$ cat config.mk
export PLATFORM = asap7
export DESIGN_NAME = kgp_fetch_unit
export DESIGN_NICKNAME = d
export VERILOG_FILES = /design/src/rtl/kgp_fetch_unit.sv
export SDC_FILE = /design/constraint.sdc
export NUM_CORES = 1
export LEC_CHECK = 0
export BUFFER_PORTS_ARGS = -buffer_cell BUFx2_ASAP7_75t_R
export CORE_MARGIN = 1
export CORE_UTILIZATION = 55
export CORNER = WC
export DETAILED_ROUTE_END_ITERATION = 8
export GPL_ROUTABILITY_DRIVEN = 1
export PLACE_DENSITY = 0.79
export SYNTH_ARGS = -nofsm -noshare
export SYNTH_HDL_FRONTEND = slang
export SYNTH_SLANG_ARGS = --single-unit
$ cat constraint.sdc
# times in ps, capacitances in fF
create_clock -name Clk -period 1062 [get_ports Clk]
set_clock_uncertainty 20 [all_clocks]
set_input_delay 212.4 -clock Clk [delete_from_list [all_inputs] [get_ports Clk]]
set_output_delay 212.4 -clock Clk [all_outputs]
set_load 1 [all_outputs]
$ cat src/rtl/kgp_fetch_unit.sv
// KGP_RISC fetch stage: owns the fetch PC, drives a 1-cycle synchronous imem and
// feeds decode through a 2-entry queue. Define FETCH_HALT_DETECT_EN to stop on HALT_WORD.
module kgp_fetch_unit #(
  parameter logic [31:0] RESET_PC  = 32'h0000_0000,
  parameter logic [31:0] HALT_WORD = 32'hFFFF_FFFF
) (
  input  logic        Clk,
  input  logic        Reset,
  input  logic        Ena,
  input  logic        redirect_valid,
  input  logic [31:0] redirect_pc,
  output logic        imem_req,
  output logic [31:0] imem_addr,
  input  logic [31:0] imem_rdata,
  output logic        instr_valid,
  input  logic        instr_ready,
  output logic [31:0] instr,
  output logic [31:0] instr_pc,
  output logic [31:0] PCValue,
  output logic        halted
);

`ifdef FETCH_HALT_DETECT_EN
  localparam logic HALT_EN = 1'b1;
`else
  localparam logic HALT_EN = 1'b0;
`endif

  typedef enum logic [1:0] {S_IDLE, S_RUN, S_HALT} state_e;

  state_e      state_q, state_d;
  logic [31:0] fpc_q, fpc_d;
  logic        infl_q, infl_d;
  logic [31:0] infl_pc_q, infl_pc_d;
  logic [1:0]  cnt_q, cnt_d;
  logic [31:0] h_instr_q, h_instr_d, h_pc_q, h_pc_d;
  logic [31:0] t_instr_q, t_instr_d, t_pc_q, t_pc_d;
  logic [31:0] pc_value_q, pc_value_d;

  logic       pop, push, issue, halt_hit;
  logic [2:0] occ;
  logic [1:0] cnt_after;

  always_comb begin
    pop      = (cnt_q != 2'd0) & instr_ready;
    // a redirect kills the response currently returning
    push     = infl_q & ~redirect_valid;
    halt_hit = HALT_EN & push & (imem_rdata == HALT_WORD);
    occ      = {1'b0, cnt_q} + {2'b00, infl_q} - {2'b00, pop};
    issue    = ~Reset & (state_q == S_RUN) & Ena & ~redirect_valid & (occ < 3'd2);

    state_d    = state_q;
    fpc_d      = fpc_q;
    infl_pc_d  = infl_pc_q;
    h_instr_d  = h_instr_q;
    h_pc_d     = h_pc_q;
    t_instr_d  = t_instr_q;
    t_pc_d     = t_pc_q;
    pc_value_d = pop ? h_pc_q : pc_value_q;

    if (redirect_valid)
      fpc_d = redirect_pc & 32'hFFFF_FFFC;
    else if (issue)
      fpc_d = fpc_q + 32'd4;

    // a request issued alongside a returning halt word is dropped on arrival
    infl_d = issue & ~halt_hit;
    if (issue) infl_pc_d = fpc_q;

    cnt_after = cnt_q - {1'b0, pop};
    if (pop) begin
      h_instr_d = t_instr_q;
      h_pc_d    = t_pc_q;
    end
    if (push) begin
      if (cnt_after == 2'd0) begin
        h_instr_d = imem_rdata;
        h_pc_d    = infl_pc_q;
      end else begin
        t_instr_d = imem_rdata;
        t_pc_d    = infl_pc_q;
      end
    end
    cnt_d = redirect_valid ? 2'd0 : cnt_after + {1'b0, push};

    case (state_q)
      S_IDLE:  if (halt_hit) state_d = S_HALT; else if (Ena) state_d = S_RUN;
      S_RUN:   if (halt_hit) state_d = S_HALT; else if (!Ena) state_d = S_IDLE;
      S_HALT:  if (redirect_valid) state_d = S_RUN;
      default: state_d = S_IDLE;
    endcase
  end

  always_ff @(posedge Clk) begin
    if (Reset) begin
      state_q    <= S_IDLE;
      fpc_q      <= RESET_PC;
      infl_q     <= 1'b0;
      infl_pc_q  <= 32'h0;
      cnt_q      <= 2'd0;
      h_instr_q  <= 32'h0;
      h_pc_q     <= 32'h0;
      t_instr_q  <= 32'h0;
      t_pc_q     <= 32'h0;
      pc_value_q <= RESET_PC;
    end else begin
      state_q    <= state_d;
      fpc_q      <= fpc_d;
      infl_q     <= infl_d;
      infl_pc_q  <= infl_pc_d;
      cnt_q      <= cnt_d;
      h_instr_q  <= h_instr_d;
      h_pc_q     <= h_pc_d;
      t_instr_q  <= t_instr_d;
      t_pc_q     <= t_pc_d;
      pc_value_q <= pc_value_d;
    end
  end

  assign imem_req    = issue;
  assign imem_addr   = fpc_q;
  assign instr_valid = (cnt_q != 2'd0);
  assign instr       = h_instr_q;
  assign instr_pc    = h_pc_q;
  assign PCValue     = pc_value_q;
  assign halted      = HALT_EN & (state_q == S_HALT);

endmodule

==> results of run 1 <==
-- cell type report --
cell class	count	area [um^2]	share of cell area, %
well taps	124	3.62	2.16
tie cells	3	0.131	0.0783
flip-flops and latches	222	64.7	38.7
clock buffers	48	7.28	4.34
multi-input cells	673	68.8	41.1
inverters	165	7.26	4.34
repair buffers	211	15.7	9.36
-- flip-flops by register name, summed over array words and instances (netlist names) --
name	cells
PCValue	32
cnt_q	2
imem_addr	30
infl_pc_q	30
infl_q	1
instr	32
instr_pc	32
state_q	1
t_instr_q	32
t_pc_q	30
-- power by group through the flow --
| stage | clock [W] | sequential (W) | combinational [W] |
|---|---|---|---|
| 2_1_floorplan | 0 | 0.000208 | 0.0000196 |
| 3_3_place_gp | 0 | 0.000208 | 0.0000253 |
| 3_5_place_dp | 0 | 0.000208 | 0.0000254 |
| 4_1_cts | 0.000169 | 0.000202 | 0.0000255 |
| 5_1_grt | 0.000175 | 0.000202 | 0.0000269 |
| 6_report | 0.000167 | 0.000202 | 0.0000255 |
-- cell usage after synthesis, types with 2 or more instances --
cell	number	area (um^2)
OAI21x1	3	0.350
OR4x1	14	1.43
OR3x1	21	1.84
AND3x1	69	6.04
XNOR2x1	2	0.350
OR5x1	2	0.233
NAND2x1	136	11.9
AND2x2	10	0.875
OA21x2	78	7.96
INVx1	165	7.22
NOR2x1	12	1.05
OA211x2	189	22.0
DFFHQNx1	222	64.7
NOR3x1	4	0.642
AO21x1	73	6.39
BUFx2	234	17.1
XNOR2x2	4	0.642
AOI21x1	2	0.233
AND4x1	3	0.306
OR2x2	6	0.525
AO32x1	19	2.22
AO22x1	19	2.49
AOI211x1	3	0.525
BUFx3	4	0.350
-- placed cells by master, fill, tap and decap left out, types with 6 or more instances in the layout --
cell / n
AND3x1: 69
DFFHQNx1: 222
BUFx4f: 11
NAND2x1: 136
NOR2x1: 12
AO21x1: 72
AO32x1: 19
BUFx8: 24
OA211x2: 189
INVx1: 164
OR2x2: 6
BUFx2: 209
OR3x1: 21
OR4x1: 14
AO22x1: 19
OA21x2: 78
AND2x2: 10
-- worst min-delay path by stage --
stage / to / start / depth (start not counted)
global route: infl_pc_q[21] / infl_pc_q[21] / 1
CTS: instr_pc[0] / instr_pc[0] / 2
detailed placement: instr_pc[0] / instr_pc[0] / 2
floorplan: infl_pc_q[21] / infl_pc_q[21] / 1
global placement: instr_pc[1] / instr_pc[1] / 2
finish: instr_pc[0] / instr_pc[0] / 2
-- critical path, stage by stage --
cell and delay [ps]:
BUFx2 58, OA21x2 137, AO21x2 143, NAND2x1 36, INVx1 26, BUFx2 32
-- layer usage --
| metal | wire length, um | GRT usage, % | up-vias |
|---|---|---|---|
| M7 | 0 | 0 | - |
| M6 | 0 | 0 | 0 |
| M5 | 100 | 2.34 | 0 |
| M4 | 349 | 3.07 | 127 |
| M3 | 1420 | 19.2 | 713 |
| M2 | 1240 | 25.0 | 5842 |
| M1 | - | - | 4289 |
-- through the flow --
step	setup WS, ps	std cells
final	178	1446
after global routing	156	1446
after CTS	179	1446
after detailed placement	180	1398
after global placement	178	1398
after floorplan	388	1302
-- cells by family (layout without fill, tap and decap cells) --
group,Yosys count,in the layout,share of synthesized area [%]
buf+inv,404,424,15.6
compound gates,390,390,27.1
simple gates,277,277,15.7
flops,222,222,40.9
xor+xnor,6,6,0.626
other cells,1,3,0.0276
==> key figures, run 1 <==
Status
  • Status: completed

Pwr
  • Cell Int Power: 0.000309 W
  • P_leak: 2380 nW
  • Tot Pwr: 0.000395 W
  • Pwr Density: 2360 nW/um^2
  • Sw Share: 21.0%
  • Clock Power Share: 42.4%
  • Combinational fraction of design power: under 10%
  • Sequential power share: between 50% and 60%
  • Net switching power: 0.0000828 W
  • Maximum vdd drop: slightly below 0.0009 V

Die
  • Boundary Pins: 200
  • Core Area: 283 um^2
  • Die Y: between 15 and 20 um
  • Std cell rows: between 60 and 70
  • Die W: between 15 and 20 um
  • Initial Utilization: 56.0%
  • Die area: 360 um^2

Min path
  • Worst Hold Class: reg -> reg

STA
  • Unrepaired setup endpoints after global routing: no
  • Final setup viols: 0
  • Final TNS setup: 0 ps
  • Final Hold Fails: 0
  • Hold WS: 69.1 ps
  • Crit share post-route: roughly 83%
  • Rel. slew slack: 19.6%
  • Tightest Pin Transition: 257 ps
  • FMAX: 1.13 GHz
  • Minimum clock period: between 800 and 900 ps
  • Final Slew Violations: 0

CTS
  • CTS Buf Count: 27
  • Clk sinks: 222
  • Max clock buf depth: 3
  • H-tree depth: 1
  • CTS Root Cell: BUFx4
  • # Post-CTS Setup Buffers: 0
  • Post_cts resized: 0
  • # hold bufs at CTS: 0
  • CTS tree: done
  • Worst-Skew Late Latency: about 140 ps
  • Clock transition at path regs: 24 ps

Worst setup path
  • Required time of the critical path: 830 ps
  • Reg-to-reg startpoint: cnt_q[0]
  • Critical path type: in -> out
  • Critical path endpoint category: output port
  • Flop-to-flop setup slack: 381 ps
  • Critical Path Source: instr_ready
  • Worst EP arrival: 651 ps
  • Cell count of the worst reg-to-reg path: 7
  • RR Endpoint: imem_addr[2]
  • Highest fanout seen on the critical path: 39
  • Worst Setup Start Kind: input pin
  • Critical Path Sink: imem_req

Synth
  • Asr flop ratio synth: 0%
  • Post-synthesis sequential area ratio: between 40% and 50%
  • Syn Std Cell Area: ~160 um^2
  • Yosys cell types: 30
  • Cell count after synthesis: 1300
  • Mapped Avg Cell Area: about 0.12 um^2
  • Syn. warnings: 1
  • Yosys reg bits: between 200 and 250
  • Post-synth top flop: DFFHQNx1

Cells and area
  • P&R area growth vs syn: 5.78%
  • # diodes: 0
  • Fill cell total of the finished layout: 1468
  • Share of the core filled with cells: 59.2%
  • Share of cells above drive strength 1: 41.6%
  • Nets@finish: 1372
  • Design area: 167 um^2

Job
  • Max-cap viol count: 0

Global route
  • All-Layer GR Usage: 10.1%
  • Vias in the first global route: about 9700
  • GRT overflow: 0
  • First-pass GRT wire length: 4.91 mm
  • Largest net degree at the start of global routing: 90

Route
  • DRC viols: 0
  • First-pass DRT Iterations: 2
  • Residual antenna-violating net count after detailed routing: 0
  • Vias/cell: ~7.6
  • Total Wirelength: 3.11 mm
  • Vias: 11000
  • Avg WL per Cell: roughly 2.2 um
  • DR iter-0 viols: 313

Placed design
  • DP HPWL: 2.06 mm
  • Placed Area: 160 um^2
  • RePlAce Congestion: between 0.5 and 0.6
  • PortBufs: 194
Power figures use the tool's default switching activity.
==> run 2, diff against run 1 <==
CORE_UTILIZATION = 52   (was 55)
PLACE_DENSITY = 0.78   (was 0.79)
clock period = 800 ps   (was 1062 ps; I/O delays follow)
==> key figures, run 2 (synthesized netlist as in run 1, its figures left out) <==
STA
  • Crit share post-route: 85.0%
  • Hold WS: 28.1 ps (-41.0 ps)
  • Final Hold Fails: 0 (unchanged)
  • Final TNS setup: 0 ps (unchanged)
  • Unrepaired setup endpoints after global routing: no
  • Final Slew Violations: 0 (unchanged)
  • Tightest Pin Transition: 245 ps (-12.8 ps)
  • Final setup viols: 0 (unchanged)
  • FMAX: about 1.5 GHz
  • Rel. slew slack: 23.6% (+4.0 points)
  • Minimum clock period: 680 ps

Route
  • Vias: 11100 (+1.4%)
  • Residual antenna-violating net count after detailed routing: 0 (unchanged)
  • Vias/cell: 7.64 (+0.74%)
  • Avg WL per Cell: 2.16 um (about the same)
  • Total Wirelength: 3.14 mm (+0.77%)
  • DRC viols: 0 (unchanged)
  • DR iter-0 viols: 280 (-11%)
  • First-pass DRT Iterations: 4 (+2)

Cells and area
  • # diodes: 0 (unchanged)
  • Nets@finish: 1376 (+0.29%)
  • P&R area growth vs syn: 6.14%
  • Commonest non-fill, non-tap cell in the layout: DFFHQNx1
  • Most frequent cells in the layout: 222 x DFFHQNx1, 210 x BUFx2, 189 x OA211x2
  • Share of cells above drive strength 1: 41.9% (+0.26 points)
  • Fill cell total of the finished layout: 1503 (+2.4%)

Die
  • Boundary Pins: 200 (unchanged)
  • Core Area: 300 um^2 (+6.2%)
  • Die W: 19.4 um (+2.5%)
  • Std cell rows: 64 (+3.2%)
  • Die area: 378 um^2 (+5.2%)
  • Initial Utilization: 52.7% (-3.3 points)
  • Die Y: 19.4 um (+2.5%)

Placed design
  • PortBufs: 194 (unchanged)
  • RePlAce Congestion: 0.544 (+0.33%)
  • DP HPWL: 2.08 mm (+0.89%)

Pwr
  • Pwr Density: 3090 nW/um^2 (+31%)
  • P_leak: 2390 nW (+0.57%)
  • Maximum vdd drop: 0.00103 V (+19%)

CTS
  • CTS Buf Count: 28 (+3.7%)
  • CTS Root Cell: BUFx4
  • # hold bufs at CTS: 0 (unchanged)
  • Post_cts resized: 0 (unchanged)
  • Max clock buf depth: 3 (unchanged)
  • Clock transition at path regs: 23 ps (about the same)
  • H-tree depth: 1 (unchanged)
  • Worst-Skew Late Latency: 144 ps (+3 ps)
  • # Post-CTS Setup Buffers: 0 (unchanged)
  • CTS tree: done
  • Clk sinks: 222 (unchanged)

Min path
  • Hold Path Sink: imem_addr[20]
  • Worst Hold Class: in -> reg
  • Hold path start: redirect_pc[20]
  • Worst hold stages: 3 (+1)

Worst setup path
  • Required time of the critical path: 620 ps (-210 ps)
  • Highest fanout seen on the critical path: 25 (-36%)
  • Cell count of the worst reg-to-reg path: 5 (-2)
  • RR Endpoint: t_instr_q[11]
  • Worst EP arrival: 500 ps (-151 ps)
  • Worst Setup Start Kind: register
  • Flop-to-flop setup slack: 229 ps (-151 ps)
  • Reg-to-reg startpoint: cnt_q[0]
  • Critical path type: reg -> out
  • Critical path endpoint category: output port

Status
  • Status: completed

Global route
  • All-Layer GR Usage: 9.69% (-0.45 points)
  • Largest net degree at the start of global routing: 84 (-6.7%)
  • GRT overflow: 0 (unchanged)
  • Vias in the first global route: 9771 (+1.1%)
  • First-pass GRT wire length: 4.94 mm (+0.63%)

Job
  • Max-cap viol count: 0 (unchanged)
[run 2: changes by cell type in the layout (fill, tap and decap cells not counted), sizes merged]
| cell | previous run | this run |
|---|---|---|
| BUF | 259 | 263 |
| INV | 165 | 167 |
[run 2: power by group]
part,internal [W],switching (W)
registers,0.000264,0.00000310
clock network,0.000126,0.0000915
logic,0.0000154,0.0000164
total,0.000405,0.000111
[run 2: worst max path at each step]
| stage | from | endpoint | slack (ps) | cells past startpoint |
|---|---|---|---|---|
| finish | cnt_q[0] | imem_req | 120 | 5 |
| global route | cnt_q[0] | imem_req | 96 | 5 |
| CTS | cnt_q[0] | imem_req | 120 | 5 |
| detailed placement | instr_ready | imem_addr[14] | 127 | 7 |
| global placement | instr_ready | imem_addr[14] | 125 | 7 |
| floorplan | instr_ready | imem_req | 231 | 5 |
[run 2: critical path, cell delays in order, from the launching register on]
cell	delay, ps
DFFHQNx1	107
AO21x1	53
AO21x2	85
NAND2x1	48
INVx1	23
BUFx2	34
[run 2: metal layers]
| layer | track usage, % | wire, um | up-vias |
|---|---|---|---|
| M5 | 2.43 | 114 | 0 |
| M4 | 2.72 | 352 | 133 |
| M6 | 0 | 0 | 0 |
| M2 | 23.8 | 1230 | 5962 |
| M1 | - | - | 4300 |
| M7 | 0 | 0 | - |
| M3 | 18.4 | 1440 | 734 |
[run 2: area by class of cell]
| class | count | area [um^2] | share of cell area (%) |
|---|---|---|---|
| well taps | 128 | 3.73 | 2.22 |
| clock buffers | 49 | 7.01 | 4.17 |
| multi-input cells | 673 | 68.8 | 40.9 |
| tie cells | 3 | 0.131 | 0.0781 |
| clock inverters | 2 | 0.146 | 0.0868 |
| inverters | 165 | 7.26 | 4.32 |
| flip-flops and latches | 222 | 64.7 | 38.5 |
| repair buffers | 214 | 16.2 | 9.67 |
[run 2: stage by stage]
stage                     utilization [%]  power (W)  cells  area [um^2]  worst slack [ps]
final                                55.9   0.000519   1456          168               120
after global routing                 55.9   0.000532   1456          168              95.9
after CTS                            55.9   0.000521   1456          168               120
after global placement               53.5   0.000310   1405          161               125
after floorplan                         -   0.000301   1302          158               231
after detailed placement             53.5   0.000310   1405          161               127
==> run 3, diff against run 2 <==
CORE_UTILIZATION = 55   (was 52)
PLACE_DENSITY = 0.79   (was 0.78)
clock period = 730 ps   (was 800 ps; I/O delays follow)
==> key figures, run 3 (synthesized netlist as in run 1, its figures left out) <==
CTS
  • Max clock buf depth: 3 (unchanged)
  • Clock transition at path regs: 24 ps (about the same)
  • # hold bufs at CTS: 0 (unchanged)
  • H-tree depth: 1 (unchanged)
  • # Post-CTS Setup Buffers: 0 (unchanged)
  • CTS Buf Count: 27 (-3.6%)
  • Worst-Skew Late Latency: 142 ps (-2 ps)
  • Post_cts resized: 0 (unchanged)
  • CTS Root Cell: BUFx4
  • Clk sinks: 222 (unchanged)
  • CTS tree: done

Route
  • DRC viols: 0 (unchanged)
  • Avg WL per Cell: 2.19 um (+1.6%)
  • Total Wirelength: 3.19 mm (+1.5%)
  • Residual antenna-violating net count after detailed routing: 0 (unchanged)
  • Vias: 11100 (+0.15%)
  • First-pass DRT Iterations: 4 (unchanged)
  • Vias/cell: 7.66 (+0.22%)
  • DR iter-0 viols: 340 (+21%)

Worst setup path
  • Required time of the critical path: 564 ps (-56 ps)
  • CP max stage delay: 115 ps (+8 ps)
  • Cell count of the worst reg-to-reg path: 5 (unchanged)
  • Flop-to-flop setup slack: 166 ps (-64 ps)
  • CP most frequent cell: BUFx2
  • RR Endpoint: imem_addr[23]
  • Reg-to-reg startpoint: imem_addr[3]
  • Crit path max-delay cell type: BUFx2
  • Worst Setup Start Kind: register
  • Critical path endpoint category: output port
  • Critical Path Source: cnt_q[0]
  • Worst-path cell chain: NAND2x1 > BUFx2 > BUFx2
  • Highest fanout seen on the critical path: 35 (+40%)
  • Critical path type: reg -> out
  • Worst EP arrival: 470 ps (-31 ps)

Global route
  • Largest net degree at the start of global routing: 95 (+13%)
  • All-Layer GR Usage: 10.4% (+0.68 points)
  • First-pass GRT wire length: 5.00 mm (+1.3%)
  • GRT overflow: 0 (unchanged)
  • Vias in the first global route: 9937 (+1.7%)

Die
  • Core Area: 283 um^2 (-5.8%)
  • Initial Utilization: 56.0% (+3.3 points)
  • Std cell rows: 62 (-3.1%)
  • Boundary Pins: 200 (unchanged)
  • Die Y: 19.0 um (-2.5%)
  • Die W: 19.0 um (-2.5%)
  • Die area: 360 um^2 (-4.9%)

STA
  • Final setup viols: 0 (unchanged)
  • Unrepaired setup endpoints after global routing: no
  • Final TNS setup: 0 ps (unchanged)
  • Crit share post-route: between 80% and 90%
  • Final Slew Violations: 0 (unchanged)
  • Minimum clock period: 636 ps
  • Final Hold Fails: 0 (unchanged)
  • Tightest Pin Transition: 305 ps (+60.3 ps)
  • Rel. slew slack: 4.75% (-19 points)
  • FMAX: 1.57 GHz

Pwr
  • Pwr Density: 3330 nW/um^2 (+7.8%)
  • Cell Int Power: 0.000435 W (+7.2%)
  • Net switching power: 0.000121 W (+9.4%)
  • Clock Power Share: 40.9% (-1.0 points)
  • Sequential power share: 52.5% (+0.9 points)
  • Maximum vdd drop: 0.00142 V (+37%)
  • P_leak: 2380 nW (-0.32%)
  • Combinational fraction of design power: 6.6% (about the same)
  • Sw Share: 21.8% (+0.35 points)

Placed design
  • DP HPWL: 2.10 mm (+1.3%)
  • PortBufs: 194 (unchanged)
  • RePlAce Congestion: 0.543 (-0.13%)
  • Placed Area: 161 um^2 (about the same)

Cells and area
  • P&R area growth vs syn: 5.94%
  • Design area: 168 um^2 (-0.19%)
  • Multi-input logic area: 68.8 um^2 (unchanged)
  • Fill cell total of the finished layout: 1477 (-1.7%)
  • Commonest non-fill, non-tap cell in the layout: DFFHQNx1
  • Nets@finish: 1380 (+0.29%)
  • # diodes: 0 (unchanged)
  • Most frequent cells in the layout: 222 x DFFHQNx1, 216 x BUFx2, 189 x OA211x2
  • Register Area: 64.7 um^2 (unchanged)
  • Share of cells above drive strength 1: 42.0% (+0.13 points)

Status
  • Status: completed

Job
  • Max-cap viol count: 0 (unchanged)

Min path
  • Worst Hold Class: in -> reg
  • Hold path start: redirect_pc[20]
  • Hold Path Sink: imem_addr[20]
  • Worst hold stages: 3 (unchanged)
[run 3: critical path, delay by kind of cell, from the launching register on]
family | cells | cell delay, ps
buffers and inverters | 2 | 180
AND/OR/NAND/NOR | 1 | 33
flip-flops | 1 | 107
[run 3: final cells by class]
class	instances	share of cell area, %
Clock buffer	47	3.95
Tap cell	124	2.16
Multi-Input combinational cell	673	41.0
Timing Repair Buffer	219	9.80
Clock inverter	2	0.0869
Inverter	165	4.33
Tie cell	3	0.0782
Sequential cell	222	38.6
[run 3: power by group through the flow]
stage / sequential, W / clock (W) / combinational [W]
after global routing: 0.000293 / 0.000239 / 0.0000388
after floorplan: 0.000302 / 0 / 0.0000277
after detailed placement: 0.000303 / 0 / 0.0000368
final: 0.000293 / 0.000228 / 0.0000368
after CTS: 0.000293 / 0.000230 / 0.0000369
after global placement: 0.000303 / 0 / 0.0000364
[run 3: worst max path at each step]
stage,to,slack (ps)
3_5_place_dp,imem_addr[28],147
6_report,instr_valid,94
4_1_cts,instr_valid,90
2_1_floorplan,imem_req,189
3_3_place_gp,imem_addr[28],151
5_1_grt,instr_valid,65
[run 3: through the flow]
step | hold WS [ps] | setup WS [ps] | power, W | std cells | util, %
6_report | 14.6 | 94.4 | 0.000558 | 1455 | 59.3
5_1_grt | 6.10 | 65.5 | 0.000572 | 1455 | 59.3
4_1_cts | 10.4 | 90.1 | 0.000560 | 1455 | 59.3
3_5_place_dp | 70.2 | 147 | 0.000340 | 1406 | 56.9
3_3_place_gp | 69.6 | 151 | 0.000339 | 1406 | 56.9
2_1_floorplan | 62.8 | 189 | 0.000330 | 1302 | -
[run 3: metal layers]
layer / vias to the layer above / routed length, um / GRT usage (%)
M7: - / 0 / 0
M4: 119 / 366 / 2.89
M6: 0 / 0 / 0
M5: 0 / 103 / 2.31
M2: 5984 / 1250 / 25.6
M1: 4307 / - / -
M3: 736 / 1470 / 19.8
